**src/rtl/regfile_pkg.sv**
```systemverilog
// Shared constants for the register file: reset init table and the R0 index.
// The init table is 16 entries of 16 bits; wider/narrower/deeper files adapt it via reg_init_val.
package regfile_pkg;

    localparam int INIT_N = 16;
    localparam int R0_IDX = 0;

    localparam logic [15:0] REG_INIT [INIT_N] = '{
        16'h0000, 16'h7B18, 16'h245B, 16'hFFFF,
        16'hF0FF, 16'h0051, 16'h6666, 16'h00FF,
        16'hFF88, 16'h0000, 16'h0000, 16'h3099,
        16'hCCCC, 16'h0002, 16'h0011, 16'h0000
    };

    // Entries beyond the table reset to zero.
    function automatic logic [15:0] reg_init_val(input int idx);
        logic [3:0] sel;
        sel = idx[3:0];
        if (idx < INIT_N) begin
            return REG_INIT[sel];
        end
        return 16'h0000;
    endfunction

endpackage

```
**src/rtl/regfile_sb_if.sv**
```systemverilog
// Port bundle between the decode/writeback stages (master) and the register file (slave).
interface regfile_sb_if #(
    parameter int DATA_W = 16,
    parameter int DEPTH  = 16
);
    localparam int ADDR_W = $clog2(DEPTH);

    logic [ADDR_W-1:0] rd_addr1;
    logic [ADDR_W-1:0] rd_addr2;
    logic [DATA_W-1:0] rd_data1;
    logic [DATA_W-1:0] rd_data2;
    logic              wr_en;
    logic [ADDR_W-1:0] wr_addr;
    logic [DATA_W-1:0] wr_data;
    logic              r0_wr_en;
    logic [DATA_W-1:0] r0_data;
    logic              sb_set_en;
    logic [ADDR_W-1:0] sb_set_addr;
    logic              busy1;
    logic              busy2;
    logic [DEPTH-1:0]  busy_vec;

    modport master (
        output rd_addr1, rd_addr2, wr_en, wr_addr, wr_data,
               r0_wr_en, r0_data, sb_set_en, sb_set_addr,
        input  rd_data1, rd_data2, busy1, busy2, busy_vec
    );

    modport slave (
        input  rd_addr1, rd_addr2, wr_en, wr_addr, wr_data,
               r0_wr_en, r0_data, sb_set_en, sb_set_addr,
        output rd_data1, rd_data2, busy1, busy2, busy_vec
    );

endinterface

```
**src/rtl/regfile_scoreboard.sv**
```systemverilog
// Per-register busy bits: set on issue, cleared on writeback; a same-cycle set
// on the index being cleared wins, so back-to-back issue to one destination stays busy.
module regfile_scoreboard
    import regfile_pkg::*;
#(
    parameter int DEPTH = 16
) (
    input  logic                     clk_i,
    input  logic                     reset_i,
    input  logic                     set_en_i,
    input  logic [$clog2(DEPTH)-1:0] set_addr_i,
    input  logic                     clr_en_i,
    input  logic [$clog2(DEPTH)-1:0] clr_addr_i,
    input  logic                     r0_clr_i,
    output logic [DEPTH-1:0]         busy_vec_o
);

    logic [DEPTH-1:0] busy_q;
    logic [DEPTH-1:0] busy_d;

    always_comb begin
        busy_d = busy_q;
        if (clr_en_i) begin
            busy_d[clr_addr_i] = 1'b0;
        end
        if (r0_clr_i) begin
            busy_d[R0_IDX] = 1'b0;
        end
        if (set_en_i) begin
            busy_d[set_addr_i] = 1'b1;
        end
    end

    always_ff @(posedge clk_i or posedge reset_i) begin
        if (reset_i) begin
            busy_q <= '0;
        end else begin
            busy_q <= busy_d;
        end
    end

    assign busy_vec_o = busy_q;

endmodule

```
**src/rtl/regfile_sb.sv**
```systemverilog
// Register file with two combinational read ports, a general and a dedicated R0 write port,
// and a busy scoreboard. Optional macro REGFILE_BYPASS_EN forwards same-cycle writes/clears to reads.
module regfile_sb
    import regfile_pkg::*;
#(
    parameter int DATA_W = 16,
    parameter int DEPTH  = 16
) (
    input  logic         clk,
    input  logic         reset,
    regfile_sb_if.slave  bus
);

    localparam int ADDR_W = $clog2(DEPTH);
    localparam logic [ADDR_W-1:0] R0_ADDR = ADDR_W'(R0_IDX);

    // Assertion is immediate; release is aligned to clk through two flops.
    logic [1:0] rst_sync_q;
    logic       rst_int;

    always_ff @(posedge clk or posedge reset) begin
        if (reset) begin
            rst_sync_q <= 2'b11;
        end else begin
            rst_sync_q <= {rst_sync_q[0], 1'b0};
        end
    end

    assign rst_int = rst_sync_q[1];

    logic [DATA_W-1:0] regs_q [DEPTH];
    logic [DATA_W-1:0] regs_d [DEPTH];

    // R0 port is applied last so it overrides a general write to index 0.
    always_comb begin
        regs_d = regs_q;
        if (bus.wr_en) begin
            regs_d[bus.wr_addr] = bus.wr_data;
        end
        if (bus.r0_wr_en) begin
            regs_d[R0_IDX] = bus.r0_data;
        end
    end

    always_ff @(posedge clk or posedge rst_int) begin
        if (rst_int) begin
            for (int i = 0; i < DEPTH; i++) begin
                regs_q[i] <= DATA_W'(reg_init_val(i));
            end
        end else begin
            regs_q <= regs_d;
        end
    end

    logic [DEPTH-1:0] busy_vec;

    regfile_scoreboard #(
        .DEPTH (DEPTH)
    ) u_scoreboard (
        .clk_i      (clk),
        .reset_i    (rst_int),
        .set_en_i   (bus.sb_set_en),
        .set_addr_i (bus.sb_set_addr),
        .clr_en_i   (bus.wr_en),
        .clr_addr_i (bus.wr_addr),
        .r0_clr_i   (bus.r0_wr_en),
        .busy_vec_o (busy_vec)
    );

    logic [ADDR_W-1:0] rd_addr [2];
    logic [DATA_W-1:0] rd_data [2];
    logic              rd_busy [2];

    assign rd_addr[0] = bus.rd_addr1;
    assign rd_addr[1] = bus.rd_addr2;

    always_comb begin
        for (int p = 0; p < 2; p++) begin
            rd_data[p] = regs_q[rd_addr[p]];
            rd_busy[p] = busy_vec[rd_addr[p]];
`ifdef REGFILE_BYPASS_EN
            if (!rst_int) begin
                if (bus.r0_wr_en && rd_addr[p] == R0_ADDR) begin
                    rd_data[p] = bus.r0_data;
                end else if (bus.wr_en && rd_addr[p] == bus.wr_addr) begin
                    rd_data[p] = bus.wr_data;
                end
                // A same-cycle clear reads as free unless a same-cycle issue re-marks it.
                if ((bus.wr_en && rd_addr[p] == bus.wr_addr) ||
                    (bus.r0_wr_en && rd_addr[p] == R0_ADDR)) begin
                    rd_busy[p] = bus.sb_set_en && (bus.sb_set_addr == rd_addr[p]);
                end
            end
`endif
        end
    end

    assign bus.rd_data1 = rd_data[0];
    assign bus.rd_data2 = rd_data[1];
    assign bus.busy1    = rd_busy[0];
    assign bus.busy2    = rd_busy[1];
    assign bus.busy_vec = busy_vec;

endmodule

```
**src/flat_wrapper.sv**
```systemverilog
// flat-port wrapper written by rule: the top's interface ports become plain ports
module regfile_sb_flat import regfile_pkg::*;
#(
    parameter int DATA_W = 16,
    parameter int DEPTH  = 16
)
  (clk, reset, bus_rd_addr1, bus_rd_addr2, bus_wr_en, bus_wr_addr, bus_wr_data, bus_r0_wr_en, bus_r0_data, bus_sb_set_en, bus_sb_set_addr, bus_rd_data1, bus_rd_data2, bus_busy1, bus_busy2, bus_busy_vec);
  regfile_sb_if #(.DATA_W(DATA_W), .DEPTH(DEPTH)) bus_i ();
  input  logic clk;
  input  logic reset;
  input wire logic [$bits(bus_i.rd_addr1)-1:0] bus_rd_addr1;
  input wire logic [$bits(bus_i.rd_addr2)-1:0] bus_rd_addr2;
  input wire logic [$bits(bus_i.wr_en)-1:0] bus_wr_en;
  input wire logic [$bits(bus_i.wr_addr)-1:0] bus_wr_addr;
  input wire logic [$bits(bus_i.wr_data)-1:0] bus_wr_data;
  input wire logic [$bits(bus_i.r0_wr_en)-1:0] bus_r0_wr_en;
  input wire logic [$bits(bus_i.r0_data)-1:0] bus_r0_data;
  input wire logic [$bits(bus_i.sb_set_en)-1:0] bus_sb_set_en;
  input wire logic [$bits(bus_i.sb_set_addr)-1:0] bus_sb_set_addr;
  output wire logic [$bits(bus_i.rd_data1)-1:0] bus_rd_data1;
  output wire logic [$bits(bus_i.rd_data2)-1:0] bus_rd_data2;
  output wire logic [$bits(bus_i.busy1)-1:0] bus_busy1;
  output wire logic [$bits(bus_i.busy2)-1:0] bus_busy2;
  output wire logic [$bits(bus_i.busy_vec)-1:0] bus_busy_vec;
  assign bus_i.rd_addr1 = bus_rd_addr1;
  assign bus_i.rd_addr2 = bus_rd_addr2;
  assign bus_i.wr_en = bus_wr_en;
  assign bus_i.wr_addr = bus_wr_addr;
  assign bus_i.wr_data = bus_wr_data;
  assign bus_i.r0_wr_en = bus_r0_wr_en;
  assign bus_i.r0_data = bus_r0_data;
  assign bus_i.sb_set_en = bus_sb_set_en;
  assign bus_i.sb_set_addr = bus_sb_set_addr;
  assign bus_rd_data1 = bus_i.rd_data1;
  assign bus_rd_data2 = bus_i.rd_data2;
  assign bus_busy1 = bus_i.busy1;
  assign bus_busy2 = bus_i.busy2;
  assign bus_busy_vec = bus_i.busy_vec;
  regfile_sb #(.DATA_W(DATA_W), .DEPTH(DEPTH)) u_core (.clk(clk), .reset(reset), .bus(bus_i));
endmodule
```
**config.mk**
```make
export PLATFORM = ihp-sg13g2
export DESIGN_NAME = regfile_sb_flat
export DESIGN_NICKNAME = d
export VERILOG_FILES = /design/src/rtl/regfile_pkg.sv /design/src/rtl/regfile_sb_if.sv /design/src/rtl/regfile_scoreboard.sv /design/src/rtl/regfile_sb.sv /design/src/flat_wrapper.sv
export SDC_FILE = /design/constraint.sdc
export NUM_CORES = 1
export LEC_CHECK = 0
export ABC_AREA = 1
export BUFFER_PORTS_ARGS = -buffer_cell sg13g2_buf_2
export CAP_MARGIN = 5
export CORE_AREA = 18 18 251 254
export DETAILED_ROUTE_END_ITERATION = 7
export DIE_AREA = 0 0 269 272
export HOLD_SLACK_MARGIN = 0.03
export PLACE_DENSITY = 0.89
export REMOVE_ABC_BUFFERS = 1
export SLEW_MARGIN = 20
export SYNTH_ARGS = -nofsm -noshare
export SYNTH_HDL_FRONTEND = slang
export SYNTH_SLANG_ARGS = --single-unit
```
**constraint.sdc**
```tcl
create_clock -name clk -period 5.7 [get_ports clk]
set_input_delay 0.57 -clock clk [delete_from_list [all_inputs] [get_ports clk]]
set_output_delay 0.57 -clock clk [all_outputs]
set_load 0.02 [all_outputs]
```
==> results.txt, run 1 <==
Die Area: 73,200 um2
Crit share post-route: 51.0%
Post-CTS Setup Bufs: 0
Longest Clk Path Bufs: 3
Initial antenna violation count: 0
Worst hold slack: 195 ps
LEAKAGE: 1530 nW
Register area share after synthesis: 43.3%
Average wire per standard cell: 29.7 um
Clk slew on worst S/H paths: 30 ps
Clock Latency Late Sink: 310 ps
DR iter-0 viols: 1,720
Seq cells post-synth: 274
Crit path launch type: input pin
Routed vias/inst: 6.85
Synth unique cells: 28
Fin crit period: 2910 ps
Pre-antenna DRT Iters: 7
Hpwl dp: 57,300 um
CTS tree: done
Total track usage: 13.5%
Status: finished clean
Hold WC Path Type: register to register
Top-Level Pins: 103
Num CTS Buffers: 44
CTS root buf: buf_8
Max_cap viols: 0
Buffers on Ports: 102
Fin Setup TNS: 0 ps
Main synth FF type: dfrbpq_1
Initial Utilization: 56.9%
CTS H-Tree Depth: 3
Core footprint: 54,400 um2
Die width: 269 um
CP endpoint kind: primary output
Max-fanout violation count: 0
TAP cells: 0
Fraction of layout cells with a size suffix above 1: 6.47%
CP max FO: 8
Post-CTS sizing: 0
Req. time, crit path: 5130 ps
Num Clock Sinks: 274
Detail Route Antenna Nets: 0
Grt total ovfl: 0
DRC viols: 0
First-pass GRT wire length: 117,000 um
Via count: 17,700
Syn Inst Count: 2,352
Unrepaired setup endpoints after global routing: false
Syn. warnings: 1
Vias in the first global route: 16,400
Vert. Die Dim: 272 um
Measured slew at the worst slew-check pin: 649 ps
Max-slew violations: 0
Rel. slew slack: 74.1%
Final Hold Viols: 0
Mapped cell area: 31,000 um2
Nets: 2,630
Fmax achieved: 344 MHz
Post-Route WL: 76,500 um
ANT cells: 0
FP Rows: 62
Largest net degree at the start of global routing: 9
Power per Cell Area: 177 nW/um2
VDD IR-drop max: 5.69 mV
Hold_buf cts: 0
Worst Path Arrival: 2340 ps
Critical path class: input pin to primary output
Clock skew: 6.56 ps
Average size of a mapped cell: 13.2 um2
Routability cong.: 0.522
Final setup viols: 0
Layout area overhead: 7.20%
==> sequential cells by signal, summed over array words and instances (netlist names) <==
signal / flops
u_core.u_scoreboard.busy_vec_o: 16
u_core.regs_q: 256
u_core.rst_sync_q: 2
==> where the power goes <==
part / total [mW] / internal [mW] / switching [mW]
logic: 0.867 / 0.318 / 0.549
registers: 3.27 / 3.09 / 0.172
clock network: 1.76 / 1.16 / 0.600
total: 5.89 / 4.57 / 1.32
==> worst paths after layout <==
path	startpoint	endpoint	slack (ps)	cells past startpoint
min in group asynchronous	u_core.rst_sync_q[1]	u_core.regs_q[150]	310	0
hold reg to reg	u_core.rst_sync_q[0]	u_core.rst_sync_q[1]	190	0
setup / recovery	bus_rd_addr1[2]	bus_rd_data1[13]	2790	13
hold / removal	u_core.rst_sync_q[0]	u_core.rst_sync_q[1]	190	0
setup reg to reg	u_core.rst_sync_q[1]	u_core.regs_q[12]	3820	6
max in group asynchronous	u_core.rst_sync_q[1]	u_core.regs_q[12]	3820	6
==> placed cells by master (no fill, tap or decap), drive strengths merged <==
master  Yosys  layout
dfrbpq    274     274
and3        1       1
nand2     879     879
nor2b       5       5
tiehi       1       1
a21o        3       3
buf       200     429
nor2       40      40
inv       187     187
nor3        6       6
a21oi      36      36
nor4        2       2
nand3b      5       5
nand2b     29      29
nand3     426     426
and2        1       1
o21ai     257     257
==> cell usage after synthesis (4+ instances only) <==
cell,count,area share (%)
a21oi_1,35,1.0
inv_2,4,0.094
inv_1,181,3.2
nand2_1,878,21
dfrbpq_1,274,43
buf_4,66,3.1
nand2b_1,29,0.85
nand3b_1,5,0.20
nand3_1,426,12
buf_8,42,3.2
nor2_1,38,0.89
buf_2,68,2.0
buf_1,23,0.54
o21ai_1,257,7.5
==> layer usage <==
layer,track usage [%],wire [um],vias up
Metal5,0,195,-
Metal4,1.66,9250,31
Metal3,20.4,33100,1353
Metal2,33.6,34000,8099
Metal1,-,-,8194
==> through the flow <==
stage | worst slack (ps) | utilization, % | total power [mW] | cell area, um2 | std cells
2_1_floorplan | 758 | - | 3.81 | 28200 | 2152
3_3_place_gp | 2950 | 57.2 | 4.05 | 31100 | 2531
3_5_place_dp | 2850 | 57.2 | 4.11 | 31100 | 2531
4_1_cts | 2850 | 61.0 | 5.85 | 33200 | 2581
5_1_grt | 2650 | 61.0 | 6.06 | 33200 | 2581
6_report | 2790 | 61.0 | 5.89 | 33200 | 2581
==> logic make-up after synthesis <==
kind of cell / synth area share (%)
buffers and inverters: 12.3
other: 0.0234
and+or+nand+nor: 35.6
DFF: 43.3
AOI/OAI and AO/OA: 8.72
==> worst max-delay path, stage by stage <==
cell and delay [ps]:
buf_2 120, buf_1 190, buf_1 170, buf_1 190
buf_1 160, buf_1 210, buf_1 220, nand2_1 90
nand3_1 60, nand3_1 100, nand3_1 60, nand2_1 90
buf_2 120
==> layout make-up <==
type,count,area (um2)
Inverter,187,1040
Clock buffer,50,2070
Fill cell,2824,21200
Sequential cell,274,13400
Timing Repair Buffer,379,2940
Tie cell,1,7.26
Multi-Input combinational cell,1690,13700
(Power assumes the default switching activity.)
==> run 2: changes to the inputs <==
--- a/config.mk
+++ b/config.mk
@@ -8,9 +8,9 @@
 export ABC_AREA = 1
 export BUFFER_PORTS_ARGS = -buffer_cell sg13g2_buf_2
 export CAP_MARGIN = 5
-export CORE_AREA = 18 18 251 254
+export CORE_AREA = 18 18 255 258
 export DETAILED_ROUTE_END_ITERATION = 7
-export DIE_AREA = 0 0 269 272
+export DIE_AREA = 0 0 273 276
 export HOLD_SLACK_MARGIN = 0.03
 export PLACE_DENSITY = 0.89
 export REMOVE_ABC_BUFFERS = 1
==> constraint.sdc (replaced) <==
create_clock -name clk -period 2.5 [get_ports clk]
set_input_delay 0.25 -clock clk [delete_from_list [all_inputs] [get_ports clk]]
set_output_delay 0.25 -clock clk [all_outputs]
set_load 0.02 [all_outputs]
==> run 2 against run 1 <==
Setup slack worse by 2300 ps. Critical path depth is 2 lower. Sequential share of layout area is 0.21 points lower. Non-clock buffer count is 17 higher. Sequential power is 130% higher. Highest routed layer unchanged. Critical endpoint is now bus_rd_data2[6].
==> results.txt, run 2 (synthesis gave the netlist of run 1 again) <==
Status: finished clean
Average wire per standard cell: 29.7 um
Routability cong.: 0.527
CTS tree: done
Vert. Die Dim: 276 um
Top-Level Pins: 103
Power Total: 13.4 mW
Fin Setup TNS: 0 ps
Critical path class: input pin to primary output
Max reg flops: 256
Hold WC Path Type: input pin to register
Power per Cell Area: 402 nW/um2
CP max FO: 7
Wire length on Metal4: 8570 um
Layout area overhead: 7.76%
Util after Layout: 59.3%
Worst hold slack: 112 ps
CTS root buf: buf_8
Routed vias/inst: 6.78
CTS H-Tree Depth: 3
Unrepaired setup endpoints after global routing: false
Sequential power share: 55.5%
Pre-antenna DRT Iters: 6
FF-to-FF Start: u_core.rst_sync_q[1]
Fin crit period: 1960 ps
Post-CTS sizing: 0
Worst setup path start: bus_rd_addr2[2]
DR iter-0 viols: 1,541
First-pass GRT wire length: 117,000 um
Initial antenna violation count: 0
Num CTS Buffers: 44
Place WS: 607 ps
Max_cap viols: 0
CP endpoint kind: primary output
Max-fanout violation count: 0
Measured slew at the worst slew-check pin: 611 ps
Biggest register: u_core.regs_q
Int Pwr: 10.4 mW
Clock power frac: 29.7%
Die Area: 75,300 um2
Fraction of layout cells with a size suffix above 1: 7.12%
Clk slew on worst S/H paths: 30 ps
Most frequent cells in the layout: nand2_1, nand3_1, buf_1, dfrbpq_1, o21ai_1
Post-Route WL: 77,100 um
ANT cells: 0
Nets: 2,647
Slack of the critical path: 540 ps
Max-slew violations: 0
DRC viols: 0
Post-CTS Setup Bufs: 0
Longest Clk Path Bufs: 3
LEAKAGE: 1620 nW
TAP cells: 0
Initial Utilization: 55.0%
Metal3 WL post-DR: 34,300 um
VDD IR-drop max: 21.7 mV
Worst Path Arrival: 1710 ps
Comb pwr share: 14.8%
Grt total ovfl: 0
Fmax achieved: 510 MHz
Num Clock Sinks: 274
Rel. slew slack: 75.6%
Clock Latency Late Sink: 320 ps
Final setup viols: 0
Switch Pwr: 3.01 mW
Vias in the first global route: 16,200
Die width: 273 um
Via count: 17,600
Req. time, crit path: 2250 ps
Largest net degree at the start of global routing: 9
Final Hold Viols: 0
Crit path launch type: input pin
Buffers on Ports: 102
Hpwl dp: 57,700 um
Detail Route Antenna Nets: 0
Number of fill cells: 3,023
Hold_buf cts: 0
Commonest non-fill, non-tap cell in the layout: nand2_1
Hold_sp: bus_wr_data[1]
Metal2 WL: 34,100 um
Crit share post-route: 78.4%
FP Rows: 63
Switching share of total power: 22.4%
Clock skew: 6.85 ps
Core footprint: 56,400 um2
Total track usage: 13.0%
run 2: cell count changes in the layout (fill, tap and decap cells not counted), sizes merged:
cell  before  now
buf      429  446
run 2: layer usage:
layer / vias to the layer above / part of all wire (%) / global-route usage [%]
Metal5: - / 0.31 / 0
Metal2: 8021 / 44 / 31.5
Metal4: 25 / 11 / 0.984
Metal3: 1345 / 44 / 20.6
Metal1: 8235 / - / -
run 2: per-stage QoR:
stage               area (um2)  cells
floorplan                28200   2152
global placement         31300   2548
detailed placement       31300   2548
CTS                      33400   2598
global route             33400   2598
finish                   33400   2598
run 2: power groups by stage:
stage	sequential, mW	combinational (mW)	clock (mW)
6_report	7.45	1.99	3.99
3_5_place_dp	7.47	1.92	0
4_1_cts	7.44	1.95	3.96
5_1_grt	7.51	2.20	4.11
2_1_floorplan	7.50	1.19	0
3_3_place_gp	7.45	1.82	0
run 2: area by class of cell:
cell class / instances / area (um2) / share of cell area [%]
Clock buffer: 50 / 2070 / 6.20
Inverter: 187 / 1040 / 3.10
Multi-Input combinational cell: 1690 / 13700 / 41.2
Sequential cell: 274 / 13400 / 40.2
Tie cell: 1 / 7.26 / 0.0217
Timing Repair Buffer: 396 / 3110 / 9.32
run 2: final timing paths:
check	to	slack [ps]	cells past startpoint
setup / recovery	bus_rd_data2[6]	540	11
min in group asynchronous	u_core.rst_sync_q[0]	160	2
hold reg to reg	u_core.rst_sync_q[1]	200	0
setup reg to reg	u_core.regs_q[165]	1200	4
max in group asynchronous	u_core.regs_q[165]	1200	4
hold / removal	u_core.regs_q[145]	110	2
run 2: worst max-delay path, cell delays in order:
cell and delay [ps]:
buf_2 130, buf_1 250, buf_1 210, buf_1 170, buf_1 170, nand2_1 80, nand3_1 50, nand3_1 110
nand3_1 70, nand2_1 90, buf_2 110
==> run 3: changes to the inputs <==
--- a/config.mk
+++ b/config.mk
@@ -8,9 +8,9 @@
 export ABC_AREA = 1
 export BUFFER_PORTS_ARGS = -buffer_cell sg13g2_buf_2
 export CAP_MARGIN = 5
-export CORE_AREA = 18 18 255 258
+export CORE_AREA = 18 18 251 254
 export DETAILED_ROUTE_END_ITERATION = 7
-export DIE_AREA = 0 0 273 276
+export DIE_AREA = 0 0 269 272
 export HOLD_SLACK_MARGIN = 0.03
 export PLACE_DENSITY = 0.89
 export REMOVE_ABC_BUFFERS = 1
==> constraint.sdc (replaced) <==
create_clock -name clk -period 2 [get_ports clk]
set_input_delay 0.2 -clock clk [delete_from_list [all_inputs] [get_ports clk]]
set_output_delay 0.2 -clock clk [all_outputs]
set_load 0.02 [all_outputs]
==> run 3 against run 2 <==
Critical path type unchanged. Flip-flop and latch count did not move. Critical endpoint is now bus_rd_data2[8]. Count of clock-buffer cells in the layout unchanged. Sequential power rose by 25%. Setup slack got worse by 210 ps. Final area is 0.87% higher. Total power grew 25%.
==> results.txt, run 3 (synthesis gave the netlist of run 1 again) <==
Status: finished clean
Place WS: 350 ps
Clock skew: 6.24 ps
Placed insts: 2,580
First-pass GRT wire length: 116,000 um
Area of the multi-input gates: 13,700 um2
Worst Path Arrival: 1470 ps
Num Clock Sinks: 274
CTS root buf: buf_8
Req. time, crit path: 1800 ps
Vias in the first global route: 16,500
Via count: 17,700
Max-slew violations: 0
Max_cap viols: 0
Most frequent cells in the layout: nand2_1, nand3_1, buf_1, dfrbpq_1, o21ai_1
Unrepaired setup endpoints after global routing: false
CP max FO: 8
Core footprint: 54,400 um2
Register area: 13,400 um2
Crit share post-route: 83.6%
Routability cong.: 0.529
Routed vias/inst: 6.74
Pre-antenna DRT Iters: 5
Slack of the critical path: 328 ps
Die width: 269 um
Post-CTS sizing: 0
Clk slew on worst S/H paths: 30 ps
Worst hold slack: 71.7 ps
Worst setup path start: bus_rd_addr2[0]
Hold_sp: bus_wr_data[2]
Vert. Die Dim: 272 um
Total track usage: 13.5%
Initial Utilization: 56.9%
Post-CTS Setup Bufs: 0
Detail Route Antenna Nets: 0
DRC viols: 0
Fin cells: 2,630
Wire length on Metal4: 8380 um
FP Rows: 62
Hpwl dp: 58,600 um
Measured slew at the worst slew-check pin: 456 ps
Fraction of layout cells with a size suffix above 1: 7.41%
Initial antenna violation count: 0
Final Hold Viols: 0
Critical path class: input pin to primary output
Nets: 2,679
Fin Setup TNS: 0 ps
Layout area overhead: 8.70%
CP endpoint kind: primary output
Power per Cell Area: 499 nW/um2
DR iter-0 viols: 1,529
Number of fill cells: 2,799
Commonest non-fill, non-tap cell in the layout: nand2_1
Num CTS Buffers: 44
Clock Latency Late Sink: 310 ps
Buffers on Ports: 102
Die Area: 73,200 um2
Top sig layer: Metal5
Fmax achieved: 598 MHz
Fin crit period: 1670 ps
LEAKAGE: 1500 nW
Top-Level Pins: 103
Max reg flops: 256
CTS tree: done
Metal2 WL: 34,100 um
Average wire per standard cell: 29.2 um
Crit path launch type: input pin
VDD IR-drop max: 21.4 mV
Biggest register: u_core.regs_q
Hold_buf cts: 0
Rel. slew slack: 81.8%
Max-fanout violation count: 0
Grt total ovfl: 0
Longest Clk Path Bufs: 3
Hold WC Path Type: input pin to register
Metal3 WL post-DR: 33,700 um
TAP cells: 0
Final setup viols: 0
Post-Route WL: 76,700 um
FF-to-FF Start: u_core.rst_sync_q[1]
Largest net degree at the start of global routing: 9
CTS H-Tree Depth: 3
ANT cells: 0
==> run 3: cell types whose count changed in the layout (fill, tap and decap cells not counted), sizes merged <==
cell	before	now
buf	446	478
==> run 3: through the flow <==
step           cell area [um2]  utilization, %  power (mW)
6_report                 33700            61.9        16.8
5_1_grt                  33700            61.9        17.3
4_1_cts                  33700            61.9        16.7
3_5_place_dp             31600            58.1        11.7
3_3_place_gp             31600            58.1        11.6
2_1_floorplan            28200               -        10.9
==> run 3: worst paths after layout <==
| kind | end | slack, ps | cells after the start |
|---|---|---|---|
| min in group asynchronous | u_core.rst_sync_q[0] | 120 | 2 |
| worst min register to register | u_core.rst_sync_q[1] | 200 | 0 |
| worst min-delay path | u_core.regs_q[146] | 70 | 2 |
| worst max-delay path | bus_rd_data2[8] | 330 | 9 |
| max in group asynchronous | u_core.regs_q[24] | 810 | 3 |
| worst max register to register | u_core.regs_q[24] | 810 | 3 |
==> run 3: metal layers <==
metal | GRT usage [%] | vias to the layer above
Metal1 | - | 8304
Metal4 | 1.60 | 42
Metal2 | 32.8 | 8105
Metal5 | 0.169 | -
Metal3 | 20.8 | 1274
==> run 3: critical path: stages <==
cell and delay (ps):
buf_2 130, buf_1 220, buf_1 220, buf_1 230, nand3_1 140, nand3_1 70, nand3_1 90, nand2_1 60
buf_2 110
==> run 3: layout make-up <==
cell class / instances / share of cell area (%)
multi-input cells: 1690 / 40.8
flip-flops and latches: 274 / 39.8
repair buffers: 428 / 10.1
clock buffers: 50 / 6.15
inverters: 187 / 3.08
tie cells: 1 / 0.0215
==> run 3: power by group <==
group	internal, mW	switching [mW]
combinational	0.924	1.57
clock	3.30	1.69
sequential	8.82	0.493
